[config.mk]
export PLATFORM = ihp-sg13g2
export DESIGN_NAME = rv32m_muldiv_unit
export DESIGN_NICKNAME = d
export VERILOG_FILES = /design/src/rtl/rv32m_pkg.sv /design/src/rtl/rv32m_iter_core.sv /design/src/rtl/rv32m_muldiv_unit.sv
export SDC_FILE = /design/constraint.sdc
export NUM_CORES = 1
export LEC_CHECK = 0
export ABC_AREA = 1
export BUFFER_PORTS_ARGS = -buffer_cell sg13g2_buf_2
export CAP_MARGIN = 5
export CORE_MARGIN = 20
export CORE_UTILIZATION = 46
export CTS_CLUSTER_SIZE = 6
export DETAILED_ROUTE_END_ITERATION = 12
export PLACE_DENSITY_LB_ADDON = 0.08
export SYNTH_ARGS = -nofsm -noshare
export SYNTH_HDL_FRONTEND = slang
export SYNTH_SLANG_ARGS = --single-unit
[constraint.sdc]
create_clock -name clk -period 5.9 [get_ports clk]
set_input_delay 0.59 -clock clk [delete_from_list [all_inputs] [get_ports clk]]
set_output_delay 0.59 -clock clk [all_outputs]
set_load 0.03 [all_outputs]
[src/rtl/rv32m_pkg.sv]
// rv32m_pkg: shared definitions for the RV32M multiply/divide unit.
//   - Funct3 operation codes (MUL..REMU)
//   - FSM state enum
//   - iteration count for the shift-add / restoring-divide loop
//   - small two's-complement helper
package rv32m_pkg;

    localparam int unsigned XLEN       = 32;
    localparam int unsigned ITER_COUNT = 32;

    localparam logic [2:0] F3_MUL    = 3'd0;
    localparam logic [2:0] F3_MULH   = 3'd1;
    localparam logic [2:0] F3_MULHSU = 3'd2;
    localparam logic [2:0] F3_MULHU  = 3'd3;
    localparam logic [2:0] F3_DIV    = 3'd4;
    localparam logic [2:0] F3_DIVU   = 3'd5;
    localparam logic [2:0] F3_REM    = 3'd6;
    localparam logic [2:0] F3_REMU   = 3'd7;

    typedef enum logic [1:0] {
        IDLE,
        RUN,
        DONE
    } state_e;

    // Two's-complement negate when neg is set.
    function automatic logic [31:0] negate_if(input logic neg, input logic [31:0] value);
        return neg ? (~value + 32'd1) : value;
    endfunction

endpackage

[src/rtl/rv32m_iter_core.sv]
// rv32m_iter_core: one iteration per cycle on a 64-bit working register.
//   Multiply: work = {acc_hi, multiplier}; shift-add of the operand (multiplicand).
//   Divide:   work = {remainder, dividend/quotient}; restoring step against the operand (divisor).
//   After 32 steps work holds the 64-bit product, or {remainder, quotient}.
// Ports:
//   clk, rst_n          clock, async active-low reset
//   i_load              load i_init_work / i_operand
//   i_step              perform one iteration
//   i_is_div            select divide step instead of multiply step
//   i_init_work         initial working register value
//   i_operand           multiplicand or divisor magnitude
//   o_work              current working register
//   o_work_next         working register after the step taken this cycle
module rv32m_iter_core (
    input  logic        clk,
    input  logic        rst_n,
    input  logic        i_load,
    input  logic        i_step,
    input  logic        i_is_div,
    input  logic [63:0] i_init_work,
    input  logic [31:0] i_operand,
    output logic [63:0] o_work,
    output logic [63:0] o_work_next
);

    logic [63:0] r_work;
    logic [31:0] r_operand;

    logic [32:0] w_add;
    logic [63:0] w_mul_next;
    logic [32:0] w_rem_shift;
    logic        w_fits;
    logic [31:0] w_rem_sub;
    logic [63:0] w_div_next;

    always_comb begin
        // Shift-add: add multiplicand into the high half when the multiplier LSB is set,
        // then shift the whole register right by one (carry enters bit 63).
        w_add      = {1'b0, r_work[63:32]} + {1'b0, r_operand};
        w_mul_next = r_work[0] ? {w_add, r_work[31:1]}
                               : {1'b0, r_work[63:32], r_work[31:1]};

        // Restoring divide: bring the next dividend bit into the partial remainder and
        // subtract the divisor only if it fits.
        w_rem_shift = {r_work[63:32], r_work[31]};
        w_fits      = (w_rem_shift >= {1'b0, r_operand});
        w_rem_sub   = 32'(w_rem_shift - {1'b0, r_operand});
        w_div_next  = w_fits ? {w_rem_sub, r_work[30:0], 1'b1}
                             : {w_rem_shift[31:0], r_work[30:0], 1'b0};

        o_work_next = i_is_div ? w_div_next : w_mul_next;
    end

    always_ff @(posedge clk or negedge rst_n) begin
        if (!rst_n) begin
            r_work    <= '0;
            r_operand <= '0;
        end else if (i_load) begin
            r_work    <= i_init_work;
            r_operand <= i_operand;
        end else if (i_step) begin
            r_work    <= o_work_next;
        end
    end

    assign o_work = r_work;

endmodule

[src/rtl/rv32m_muldiv_unit.sv]
// rv32m_muldiv_unit: iterative RV32M MUL/MULH/MULHSU/MULHU/DIV/DIVU/REM/REMU.
// Takes 32 RUN cycles on magnitudes with a final sign fix-up; divide-by-zero and the
// signed overflow case finish without RUN. Drives the register-file write port for
// the single DONE cycle and never writes x0.
// Ports:
//   clk, rst_n      clock, async active-low reset
//   Start           level request, held for the whole instruction
//   Funct3          operation select
//   OperandA/B      rs1 / rs2 values
//   DestReg         rd index
//   Stall           combinational PC hold
//   RegWrite        write enable (registered, high only in DONE)
//   WriteRegNum     rd (registered)
//   WriteRegData    result (registered)
module rv32m_muldiv_unit
    import rv32m_pkg::*;
(
    input  logic        clk,
    input  logic        rst_n,
    input  logic        Start,
    input  logic [2:0]  Funct3,
    input  logic [31:0] OperandA,
    input  logic [31:0] OperandB,
    input  logic [4:0]  DestReg,
    output logic        Stall,
    output logic        RegWrite,
    output logic [4:0]  WriteRegNum,
    output logic [31:0] WriteRegData
);

    localparam logic [5:0] ITER_LAST = 6'(ITER_COUNT - 1);

    state_e      r_state;
    logic [5:0]  r_iter_cnt;
    logic [2:0]  r_funct3;
    logic [4:0]  r_dest;
    logic        r_neg_res;
    logic        r_reg_write;
    logic [4:0]  r_wr_num;
    logic [31:0] r_wr_data;

    logic        w_sign_a;
    logic        w_sign_b;
    logic        w_neg_a;
    logic        w_neg_b;
    logic [31:0] w_mag_a;
    logic [31:0] w_mag_b;
    logic        w_neg_res;
    logic        w_div_zero;
    logic        w_div_ovf;
    logic        w_special;
    logic [31:0] w_special_result;
    logic        w_core_load;
    logic        w_core_step;
    logic        w_core_is_div;
    logic [63:0] w_work;
    logic [63:0] w_work_next;
    logic [63:0] w_prod;
    logic [31:0] w_result;

    // Operand decode at issue time.
    always_comb begin
        w_sign_a = (Funct3 == F3_MULH) | (Funct3 == F3_MULHSU) |
                   (Funct3 == F3_DIV)  | (Funct3 == F3_REM);
        w_sign_b = (Funct3 == F3_MULH) | (Funct3 == F3_DIV) | (Funct3 == F3_REM);
        w_neg_a  = w_sign_a & OperandA[31];
        w_neg_b  = w_sign_b & OperandB[31];
        w_mag_a  = negate_if(w_neg_a, OperandA);
        w_mag_b  = negate_if(w_neg_b, OperandB);

        // Remainder follows the dividend; product and quotient follow the sign XOR.
        w_neg_res = (Funct3 == F3_REM) ? w_neg_a : (w_neg_a ^ w_neg_b);

        w_div_zero = Funct3[2] & (OperandB == 32'd0);
        w_div_ovf  = ((Funct3 == F3_DIV) | (Funct3 == F3_REM)) &
                     (OperandA == 32'h8000_0000) & (OperandB == 32'hFFFF_FFFF);
        w_special  = w_div_zero | w_div_ovf;

        if (w_div_zero) begin
            w_special_result = Funct3[1] ? OperandA : 32'hFFFF_FFFF;
        end else begin
            w_special_result = Funct3[1] ? 32'd0 : 32'h8000_0000;
        end

        w_core_load = (r_state == IDLE) & Start & ~w_special;
        w_core_step = (r_state == RUN);
        // At load the step result is discarded, so only the RUN value of this matters.
        w_core_is_div = r_funct3[2];
    end

    rv32m_iter_core u_iter_core (
        .clk         (clk),
        .rst_n       (rst_n),
        .i_load      (w_core_load),
        .i_step      (w_core_step),
        .i_is_div    (w_core_is_div),
        .i_init_work ({32'd0, w_mag_a}),
        .i_operand   (w_mag_b),
        .o_work      (w_work),
        .o_work_next (w_work_next)
    );

    // Final result from the last iteration's output, with sign fix-up.
    always_comb begin
        w_prod = r_neg_res ? (~w_work_next + 64'd1) : w_work_next;
        case (r_funct3)
            F3_MUL:                      w_result = w_prod[31:0];
            F3_MULH, F3_MULHSU, F3_MULHU: w_result = w_prod[63:32];
            F3_DIV, F3_DIVU:             w_result = negate_if(r_neg_res, w_work_next[31:0]);
            default:                     w_result = negate_if(r_neg_res, w_work_next[63:32]);
        endcase
    end

    // FSM with registered write-port outputs.
    always_ff @(posedge clk or negedge rst_n) begin
        if (!rst_n) begin
            r_state     <= IDLE;
            r_iter_cnt  <= '0;
            r_funct3    <= '0;
            r_dest      <= '0;
            r_neg_res   <= 1'b0;
            r_reg_write <= 1'b0;
            r_wr_num    <= '0;
            r_wr_data   <= '0;
        end else begin
            case (r_state)
                IDLE: begin
                    r_reg_write <= 1'b0;
                    if (Start) begin
                        r_funct3   <= Funct3;
                        r_dest     <= DestReg;
                        r_neg_res  <= w_neg_res;
                        r_iter_cnt <= '0;
                        if (w_special) begin
                            r_state     <= DONE;
                            r_reg_write <= (DestReg != 5'd0);
                            r_wr_num    <= DestReg;
                            r_wr_data   <= w_special_result;
                        end else begin
                            r_state <= RUN;
                        end
                    end
                end
                RUN: begin
                    r_iter_cnt <= r_iter_cnt + 6'd1;
                    if (r_iter_cnt == ITER_LAST) begin
                        r_state     <= DONE;
                        r_reg_write <= (r_dest != 5'd0);
                        r_wr_num    <= r_dest;
                        r_wr_data   <= w_result;
                    end
                end
                DONE: begin
                    // Start is still the same instruction here; do not re-issue.
                    r_reg_write <= 1'b0;
                    r_state     <= IDLE;
                end
                default: begin
                    r_reg_write <= 1'b0;
                    r_state     <= IDLE;
                end
            endcase
        end
    end

    always_comb begin
        Stall = ((r_state == IDLE) & Start) | (r_state == RUN);
    end

    assign RegWrite     = r_reg_write;
    assign WriteRegNum  = r_wr_num;
    assign WriteRegData = r_wr_data;

    // Only the next-state value of the working register is consumed here.
    logic w_unused;
    assign w_unused = ^w_work;

endmodule

# Word level (Yosys, flattened, before mapping)

Index checks and enable logic that the tools add are counted.

Shifts and indexed selects: 0
Bitwise gates (word level): 22
$mul: 0
$lt $le $gt $ge: 1
Divide/modulo/power cells: 0
Reduce and logical (&&, ||, !) cells: 13
Eq/ne operators: 16
Muxes and demuxes: 33
$add $sub $neg: 8

Operators by type and width:

| cell                  | count |
|---|---|
| $mux 64               | 6 |
| $mux 32               | 10 |
| $add 32x1->32 const B | 4 |
| $not 32->32           | 4 |
| $pmux 32 s3           | 1 |
| $add 64x1->64 const B | 1 |
| $eq 32x32->1 const B  | 2 |
| $not 64->64           | 1 |
| $pmux 32 s2           | 1 |
| $add 32x32->33        | 1 |
| $ge 33x32->1          | 1 |
| $logic_not 32->1      | 1 |
| $sub 32x32->32        | 1 |
| $mux 5                | 3 |
| $eq 3x3->1 const B    | 4 |
| $pmux 6 s2            | 1 |
| $pmux 5 s2            | 1 |
| $reduce_bool 5->1     | 2 |
| $eq 3x2->1 const B    | 3 |
| $or 1x1->1            | 8 |
| $and 1x1->1           | 7 |
| $add 6x1->6 const B   | 1 |
| $eq 3x1->1 const B    | 2 |
| $eq 6x5->1 const B    | 1 |
| 16 further kinds      | 26 |

Memories: 0
Logic and storage cells: 103
Bits in latches: 0
Output and inout port bits: 39
Bits in writable memories: 0
Bits in registers: 151
Bits in read-only memories: 0

# Longest topological paths before layout

Gate-level depths: netlist (run 1).

Depth in word-level cells: 9
Gate-level depth with buffers: 54
Depth with buffers taken out: 50

# Cells and area by module

Synthesis (run 1) repeated with hierarchy kept, for this count alone.

Cells, all modules: 2348
Area total of the unflattened synthesis: 26356.5 µm²

Modules (own cells, without submodules):

| module            | instances | area an instance (µm²) | cells each | seq. area each (µm²) |
|---|---|---|---|---|
| rv32m_iter_core   | 1         | 14555.8                | 1260       | 4702.9 |
| rv32m_muldiv_unit | 1         | 11800.7                | 1088       | 2694.4 |

# Least setup slack after synthesis (run 1)

No wires, ideal clock.

Path kind: input to register
From: in OperandA[1]
To: reg r_wr_data[27] (netlist: WriteRegData[27])
Path buffers: 3
Library setup time: 0.117 ns
Arrival time: 3.524 ns
Slack: 2.259 ns
Stages on the path: 40
Cells stage by stage: inv_2 nand3_1 nand2b_2 nor3_2 nand3_1 nand2b_2 nor2_1 inv_2 nor3_2 nand2_1 nor2_1 inv_1 nor2_1 inv_2 nor3_2 nand2_1 nor2_1 inv_1 [... 4 more ...] nor3_2 nand2_2 nor3_2 nand3_1 nor3_2 nand4_1 nand2_2 nor2_1 inv_1 nand2_2 buf_8 inv_8 nand2_2 buf_8 buf_8 a21oi_1 nand2_2 nand2_2

Longest elaborated chain between the ends: 6

RTL lines:

| item                       | RTL line                 | source |
|---|---|---|
| start: declaration         | rv32m_muldiv_unit.sv:22  | `input logic [31:0] OperandA,` |
| $eq 32x32->1               | rv32m_muldiv_unit.sv:76  | `(OperandA == 32'h8000_0000) & (OperandB == 32'hFFFF_FFFF);` |
| $and 1x1->1                | rv32m_muldiv_unit.sv:75  | `w_div_ovf = ((Funct3 == F3_DIV) \| (Funct3 == F3_REM)) &` |
| $and 1x1->1                | rv32m_muldiv_unit.sv:76  |  |
| $or 1x1->1                 | rv32m_muldiv_unit.sv:77  | `w_special = w_div_zero \| w_div_ovf;` |
| $ne 2x2->1 (no line)       | -                        |  |
| $reduce_and 4->1 (no line) | -                        |  |
| end signal: assignment     | rv32m_muldiv_unit.sv:138 | `r_wr_data <= w_special_result;` |
| end signal: assignment     | rv32m_muldiv_unit.sv:150 | `r_wr_data <= w_result;` |
| end: declaration           | rv32m_muldiv_unit.sv:40  | `logic [31:0] r_wr_data;` |

No other way between the ends.
A chain may end at the register's enable or synchronous reset.

# Worst setup path in the final report (run 1)

From: reg u_iter_core.r_operand[0]
To: reg r_wr_data[6] (netlist: WriteRegData[6])

Longest elaborated chain between the ends: 9
Elaborated cells between the ends (all ways): 18
Classes of those cells: add/sub: 5; order compare: 1; mux: 9; bitwise: 3

RTL lines:

| item                                                  | RTL line                                     | source |
|---|---|---|
| start: declaration                                    | rv32m_iter_core.sv:27                        | `logic [31:0] r_operand;` |
| start signal: assignment                              | rv32m_iter_core.sv:60                        | `r_operand <= i_operand;` |
| $add 32x32->33 (tied with other cells)                | rv32m_iter_core.sv:39                        | `w_add = {1'b0, r_work[63:32]} + {1'b0, r_operand};` |
| $mux 64, on equally long branches                     | rv32m_iter_core.sv:40, rv32m_iter_core.sv:48 |  |
| $mux 64 (*)                                           | rv32m_iter_core.sv:51                        | `o_work_next = i_is_div ? w_div_next : w_mul_next;` |
| $not 64->64 / $not 32->32 (equally long branches)     | rv32m_muldiv_unit.sv:105, rv32m_pkg.sv:28    |  |
| $add 64x1->64 / $add 32x1->32 (equally long branches) | rv32m_muldiv_unit.sv:105, rv32m_pkg.sv:28    |  |
| $mux 64 / $mux 32 (equally long branches)             | rv32m_muldiv_unit.sv:105, rv32m_pkg.sv:28    |  |
| $pmux 32 s3 (*)                                       | rv32m_muldiv_unit.sv:106                     | `case (r_funct3)` |
| $mux 32 (*)                                           | rv32m_muldiv_unit.sv:146                     | `if (r_iter_cnt == ITER_LAST) begin` |
| $pmux 32 s2 (*)                                       | rv32m_muldiv_unit.sv:126                     | `case (r_state)` |

Every way passes the cells marked *; elsewhere a longest branch is shown, timed or not. The select of a mux whose other input is x is not followed.

==> results of run 1 <==
layout make-up:
class                           count  area, um^2
Timing Repair Buffer              257        2070
Multi-Input combinational cell   1836       16430
Inverter                          331        1927
Clock buffer                       49        1504
Clock inverter                      9       48.99
Sequential cell                   151        7397
Fill cell                        3813       30310
registers in the layout, summed over array words and instances, names as in the netlist:
name and count:
r_state 2, r_funct3 3, WriteRegNum 5, u_iter_core.o_work 64, RegWrite 1, r_dest 5, r_iter_cnt 6, u_iter_core.r_operand 32
r_neg_res 1, WriteRegData 32
cell families (layout without fill, tap and decap cells):
kind of cell / count (synthesis) / count (layout) / share of synthesized area, %
compound gates: 470 / 470 / 15.63
simple gates: 1241 / 1241 / 36.30
mux: 1 / 1 / 0.06448
flops: 151 / 151 / 26.29
xor+xnor: 124 / 124 / 6.397
buf+inv: 506 / 646 / 15.32
per-stage QoR:
stage | hold slack [ns] | instances | instance area, um^2
after floorplan | 0.2595 | 2493 | 28140
after global placement | 0.2721 | 2575 | 27830
after detailed placement | 0.2740 | 2575 | 27830
after CTS | 0.2822 | 2633 | 29380
after global routing | 0.3040 | 2633 | 29380
final | 0.2845 | 2633 | 29380
cells in the final DEF, fill, tap and decap left out, drive strengths merged, types with 72 or more instances in the layout:
| cell | netlist | layout |
|---|---|---|
| o21ai | 216 | 216 |
| inv | 331 | 340 |
| buf | 174 | 306 |
| nor2 | 238 | 238 |
| nor2b | 72 | 72 |
| dfrbpq | 151 | 151 |
| xnor2 | 98 | 98 |
| nand3 | 168 | 168 |
| a21oi | 209 | 209 |
| nand2 | 668 | 668 |
worst max-delay path by stage:
stage,to,from,slack [ns]
finish,WriteRegData[6],u_iter_core.r_operand[0],1.23
global route,u_iter_core.o_work[16],OperandB[2],0.65
CTS,u_iter_core.o_work[22],OperandB[2],1.26
detailed placement,u_iter_core.o_work[5],OperandB[2],0.84
global placement,u_iter_core.o_work[6],OperandB[2],0.94
floorplan,WriteRegData[27],OperandA[1],2.26
critical path, delay by kind of cell (launching register included):
kind                   cells  cell delay (ns)
AND/OR/NAND/NOR           40             3.59
buffers and inverters      2             0.40
AO/OA/AOI/OAI              2             0.30
flip-flops                 1             0.25
layer usage:
layer | vias up | part of all wire (%)
Metal2 | 7320 | 49
Metal1 | 8237 | -
Metal5 | - | 0.098
Metal3 | 357 | 47
Metal4 | 10 | 3.4
==> flow_summary.yaml, run 1 <==
setup_path:
  worstPathArrival_ns: 4.93
  ff2ff_setup_slack_ns: 1.23
  rr_startpoint: "u_iter_core.r_operand[0]"
  cp-start-kind: "register"
  required_ns: 6.16
  critPathCaptureType: "register"
  worstSetupPathType: "reg -> reg"
  crit_slowest_cell: "nand4_1"
  critPathMaxStageDelay_ns: 0.51
  cpMostUsedCell: "nand2_2"
  r2r-end: "WriteRegData[6]"
  cp_max_fo: 8
  worst_r2r_path_depth: 44
grt:
  grt-busiest-layer: "Metal2"
  overflow: 0
  first_global_vias: 15680
  use_metal4_pct: 0.2096
  use_metal3_pct: 18.68
  grt_pass1_wl_mm: 104.7
  track_usage_pct: 10.86
  grt_max_degree: 17
  gr-usage-metal2_pct: 25.15
  antenna_found_initial: 0
synthesis:
  synthTopCellsByCount: "nand2_1, inv_1, o21ai_1"
  ys_seq_area_share_pct: 26.29
  yosysTopAreaCell: "dfrbpq_1"
  synth_ff_type: "dfrbpq_1"
  avgSynthCellArea_um2: 11.29
  postSynthCellCount: 2493
  synth.most_common_cell: "nand2_1"
  yosys-top-cells-area: "dfrbpq_1, nand2_1, o21ai_1"
  yosysTopAreaCellShare_pct: 26.29
  yosysWarnings: 1
  syn_area_um2: 28140
  syn_nets: 2568
  synth_cell_types: 39
  ys_seq_elements: 151
floorplan:
  io_pins: 114
  dieArea_um2: 82560
  rows: 64
  nWellTaps: 0
  die_h_um: 287.3
  die_w_um: 287.3
  start_util_pct: 47.15
  core_um2: 59690
routing:
  routed_wl_mm: 68.46
  route.detailed.drc: 0
  dr_total_vias: 15920
  wl_metal3_mm: 32.19
  ant_nets: 0
  drt-metal2-wl_mm: 33.87
  drt_iter0_drc: 738
  via_per_inst: 6.048
  post_drt_wl_per_cell_um: 26.00
  drt-pass1-iter-count: 4
  wl_metal4_mm: 2.329
timing:
  drv_fanout: 1
  hold_viol_final: 0
  worst_pin_slew_ns: 0.6294
  rsz0062_at_grt: "no"
  drv_slew: 0
  fmax_mhz: 214.2
  fin_crit_ns: 4.669
  period_share_pct: 79.13
  slew_headroom_pct: 74.90
  finClkSkew_ns: 0.006150
  setup_viol: 0
  finalWorstSetupSlack_ns: 1.231
  finalSetupTns_ns: 0
run_status:
  outcome: "finished, violations left"
  violations: "max-fanout violations"
clocking:
  hold_buffers: 0
  cts_resized: 0
  clock_sinks: 151
  cts_tree: "done"
  clock_latency_ns: 0.39
  clockBufferDepth: 3
  post-cts-setup-buffers: 0
  htreeDepth: 5
  cts_root_buffer: "buf_8"
  path_clk_slew_ns: 0.03
  numCtsBuffers: 49
placed_design:
  gp_congestion: 0.5120
  post-place-ws_ns: 0.8435
  port_buffers: 113
  hpwl_mm: 56.93
job:
  cap_violations: 0
hold_path:
  whs_path_depth: 2
  hold-path-endpoint: "r_iter_cnt[4]"
  min-delay-start: "r_iter_cnt[4]"
  min_path_type: "reg -> reg"
layout:
  fin_nets: 2701
  drive_gt1_share_pct: 13.25
  utilization_pct: 49.22
  antennaDiodeCount: 0
  syn_to_final_growth_pct: 4.404
Power of run 1 is not shown: default switching activity piles up to over one toggle a cycle in this logic, so the estimate is an artifact.
==> run 2, diff against run 1 <==
- clock period: 5.9 -> 4.3 ns (I/O delays scaled with it)
==> flow_summary.yaml, run 2 (synthesis results as in run 1) <==
routing:
  drt_iter0_drc: 716
  routed_wl_mm: 69.30
  route.detailed.drc: 0
  drt-pass1-iter-count: 5
  via_per_inst: 5.888
  post_drt_wl_per_cell_um: 24.93
  dr_total_vias: 16370
  ant_nets: 0
timing:
  finClkSkew_ns: 0.01100
  hold_viol_final: 0
  hold_ws_ns: 0.2324
  drv_fanout: 1
  setup_viol: 0
  period_share_pct: 95.45
  drv_slew: 0
  rsz0062_at_grt: "yes"
  worst_pin_slew_ns: 0.8816
  fmax_mhz: 243.6
  fin_crit_ns: 4.105
  finalSetupTns_ns: 0
  slew_headroom_pct: 64.84
setup_path:
  cp_max_fo: 7
  critPathCaptureType: "register"
  worstPathArrival_ns: 4.37
  critPathMaxStageDelay_ns: 0.21
  required_ns: 4.57
  crit_slowest_cell: "dfrbpq_2"
  worstSetupPathType: "reg -> reg"
  cp-start-kind: "register"
  cpMostUsedCell: "nand2_2"
layout:
  drive_gt1_share_pct: 15.00
  fin_cells: 2780
  layout.cells.most_common_list: "nand2_1, inv_1, buf_1"
  utilization_pct: 51.61
  antennaDiodeCount: 0
  syn_to_final_growth_pct: 9.466
  fin_nets: 2848
  largest_reg_flops: 64
  final_common_cell: "nand2_1"
clocking:
  path_clk_slew_ns: 0.03
  clock_sinks: 151
  cts_root_buffer: "buf_8"
  htreeDepth: 5
  clockBufferDepth: 3
  cts_tree: "done"
  numCtsBuffers: 49
  clock_latency_ns: 0.38
run_status:
  outcome: "finished, violations left"
  violations: "max-fanout violations"
grt:
  antenna_found_initial: 0
  first_global_vias: 16140
  grt_max_degree: 17
  overflow: 0
  grt_pass1_wl_mm: 105.7
  track_usage_pct: 10.91
floorplan:
  die_w_um: 287.3
  core_um2: 59690
  rows: 64
  start_util_pct: 47.15
  dieArea_um2: 82560
  die_h_um: 287.3
  nWellTaps: 0
  io_pins: 114
placed_design:
  port_buffers: 113
  hpwl_mm: 57.63
  placed_cells_incl_taps: 2684
  gp_congestion: 0.5236
job:
  cap_violations: 0
hold_path:
  min_path_type: "in -> reg"
## run 2: area by class of cell
class | instances | area, um^2
repair buffers | 404 | 3369
clock inverters | 9 | 48.99
flip-flops and latches | 151 | 7406
clock buffers | 49 | 1504
fillers | 3829 | 28880
inverters | 331 | 1927
multi-input cells | 1836 | 16550
## run 2: path summary, 6_finish.rpt
kind | from | end | slack [ns] | depth (start not counted)
setup / recovery | u_iter_core.r_operand[2] | WriteRegData[26] | 0.20 | 49
hold / removal | Funct3[0] | r_funct3[0] | 0.23 | 3
setup reg to reg | u_iter_core.r_operand[2] | WriteRegData[26] | 0.20 | 49
hold reg to reg | r_iter_cnt[4] | r_iter_cnt[4] | 0.28 | 2
max in group asynchronous | rst_n | u_iter_core.r_operand[4] | 3.00 | 5
min in group asynchronous | rst_n | r_dest[0] | 0.26 | 1
## run 2: critical path, delay by kind of cell, from the launching register on
| family | cells | cell delay [ns] |
|---|---|---|
| and+or+nand+nor | 44 | 3.27 |
| buffers and inverters | 3 | 0.30 |
| DFF | 1 | 0.21 |
| xor gates and xnor gates | 2 | 0.21 |
## run 2: per-stage QoR
stage / worst slack [ns] / cell area [um^2]
6_report: 0.1955 / 30800
2_1_floorplan: 0.7854 / 28140
3_3_place_gp: 0.02297 / 28750
5_1_grt: -0.1619 / 30800
4_1_cts: 0.05679 / 30300
3_5_place_dp: -0.04742 / 28750
## run 2: routing by layer
layer   track usage (%)  wire, um  up-vias
Metal4          0.06812      2103        2
Metal1                -         -     8523
Metal5                0        16        -
Metal2            25.65     35100     7521
Metal3            18.58     32080      323
## run 2: repair_timing
action                     CTS  global route
gates resized for setup      0            47
hold buffers                 0             0
hold endpoints to repair     0             0
setup endpoints to repair    0            34
setup buffers                0            39
Power of run 2 is left out for the same reason.
==> run 3, diff against run 2 <==
- CTS_BUF_LIST: unset -> sg13g2_buf_8
==> flow_summary.yaml, run 3 (synthesis results as in run 1) <==
layout:
  final_common_cell: "nand2_1"
  fin_cells: 2796
  largest_reg_flops: 64
  antennaDiodeCount: 0
  multi_input_area_um2: 16620
  syn_to_final_growth_pct: 9.066
  seq_area_um2: 7406
  layout.cells.most_common_list: "nand2_1, inv_1, buf_1"
  drive_gt1_share_pct: 15.92
  nFillCells: 3861
  fin_nets: 2864
  final_area_um2: 30690
timing:
  finalSetupTns_ns: 0
  fmax_mhz: 242.0
  period_share_pct: 96.11
  slew_headroom_pct: 61.74
  worst_pin_slew_ns: 0.9594
  drv_fanout: 1
  rsz0062_at_grt: "yes"
  drv_slew: 0
  setup_viol: 0
  fin_crit_ns: 4.133
  finalWorstSetupSlack_ns: 0.1673
  hold_viol_final: 0
  finClkSkew_ns: 0.02121
setup_path:
  rr_startpoint: "u_iter_core.r_operand[2]"
  critPathCaptureType: "register"
  required_ns: 4.50
  ff2ff_setup_slack_ns: 0.17
  cp-start-kind: "register"
  worstPathArrival_ns: 4.34
  worst_r2r_path_depth: 48
  worstSetupPathType: "reg -> reg"
  critPathMaxStageDelay_ns: 0.21
  cp_max_fo: 6
  cpMostUsedCell: "nand2_2"
  crit_slowest_cell: "dfrbpq_2"
  cp-startpoint: "u_iter_core.r_operand[2]"
  r2r-end: "WriteRegData[15]"
  cp-endpoint: "WriteRegData[15]"
grt:
  grt_max_degree: 17
  antenna_found_initial: 0
  track_usage_pct: 10.89
  grt_pass1_wl_mm: 105.7
  gr-usage-metal2_pct: 25.42
  use_metal4_pct: 0.06812
  first_global_vias: 16130
  grt-busiest-layer: "Metal2"
  use_metal3_pct: 18.68
  overflow: 0
routing:
  wl_metal3_mm: 32.09
  via_per_inst: 5.845
  route.detailed.drc: 0
  drt-pass1-iter-count: 5
  post_drt_wl_per_cell_um: 24.86
  routed_wl_mm: 69.50
  wl_metal4_mm: 1.831
  drt_iter0_drc: 810
  dr_total_vias: 16340
  ant_nets: 0
  drt-metal2-wl_mm: 35.53
placed_design:
  gp_congestion: 0.5236
  hpwl_mm: 57.63
  dpl-instance-area_um2: 28750
  port_buffers: 113
  placed_cells_incl_taps: 2684
  post-place-ws_ns: -0.04742
hold_path:
  min_path_type: "reg -> reg"
clocking:
  htreeDepth: 5
  numCtsBuffers: 49
  clock_latency_ns: 0.32
  cts_tree: "done"
  hold_buffers: 0
  cts_root_buffer: "buf_8"
  clock_sinks: 151
  clockBufferDepth: 3
  path_clk_slew_ns: 0.03
floorplan:
  io_pins: 114
  dieArea_um2: 82560
  core_um2: 59690
  nWellTaps: 0
  die_w_um: 287.3
  rows: 64
  start_util_pct: 47.15
  die_h_um: 287.3
run_status:
  outcome: "finished, violations left"
  violations: "max-fanout violations"
job:
  cap_violations: 0
run 3: cell count changes in the layout (fill, tap and decap cells not counted), moves of 3 or more:
cell / previous run / this run
buf_1: 259 / 267
buf_4: 8 / 11
buf_2: 128 / 132
nand2_1: 576 / 561
buf_16: 16 / 0
nand2_2: 92 / 107
buf_8: 42 / 59
run 3: worst max-delay path, delay by kind of cell, from the launching register on:
kind	cells	cell delay, ns
XOR/XNOR	1	0.13
buffers and inverters	5	0.47
flip-flops	1	0.21
AND/OR/NAND/NOR	42	3.21
run 3: area by class of cell:
type	count	share of cell area (%)
Clock buffer	49	3.766
Inverter	331	6.290
Timing Repair Buffer	420	11.50
Sequential cell	151	24.13
Clock inverter	9	0.1596
Multi-Input combinational cell	1836	54.15
run 3: layer usage:
layer	vias up	share of wire, %
Metal4	6	2.6
Metal3	309	46
Metal1	8553	-
Metal5	-	0.065
Metal2	7474	51
run 3: per-stage QoR:
step / hold WS, ns / util (%)
2_1_floorplan: 0.2595 / -
3_3_place_gp: 0.2682 / 48.17
3_5_place_dp: 0.2753 / 48.17
4_1_cts: 0.2541 / 50.19
5_1_grt: 0.2124 / 51.42
6_report: 0.2804 / 51.42
run 3: how the worst min path moves through the flow:
stage | from | endpoint | slack (ns) | cells past startpoint
after floorplan | r_iter_cnt[4] | r_iter_cnt[4] | 0.26 | 2
after global placement | r_iter_cnt[4] | r_iter_cnt[4] | 0.27 | 2
after detailed placement | r_iter_cnt[4] | r_iter_cnt[4] | 0.28 | 2
after CTS | Funct3[0] | r_funct3[0] | 0.25 | 3
after global routing | Funct3[0] | r_funct3[0] | 0.21 | 3
final | r_iter_cnt[4] | r_iter_cnt[4] | 0.28 | 2
run 3: timing repair:
action                     CTS  global route
gates resized for setup      0            71
setup endpoints to repair    0            72
setup buffers                0            55
Power of run 3 is left out for the same reason.
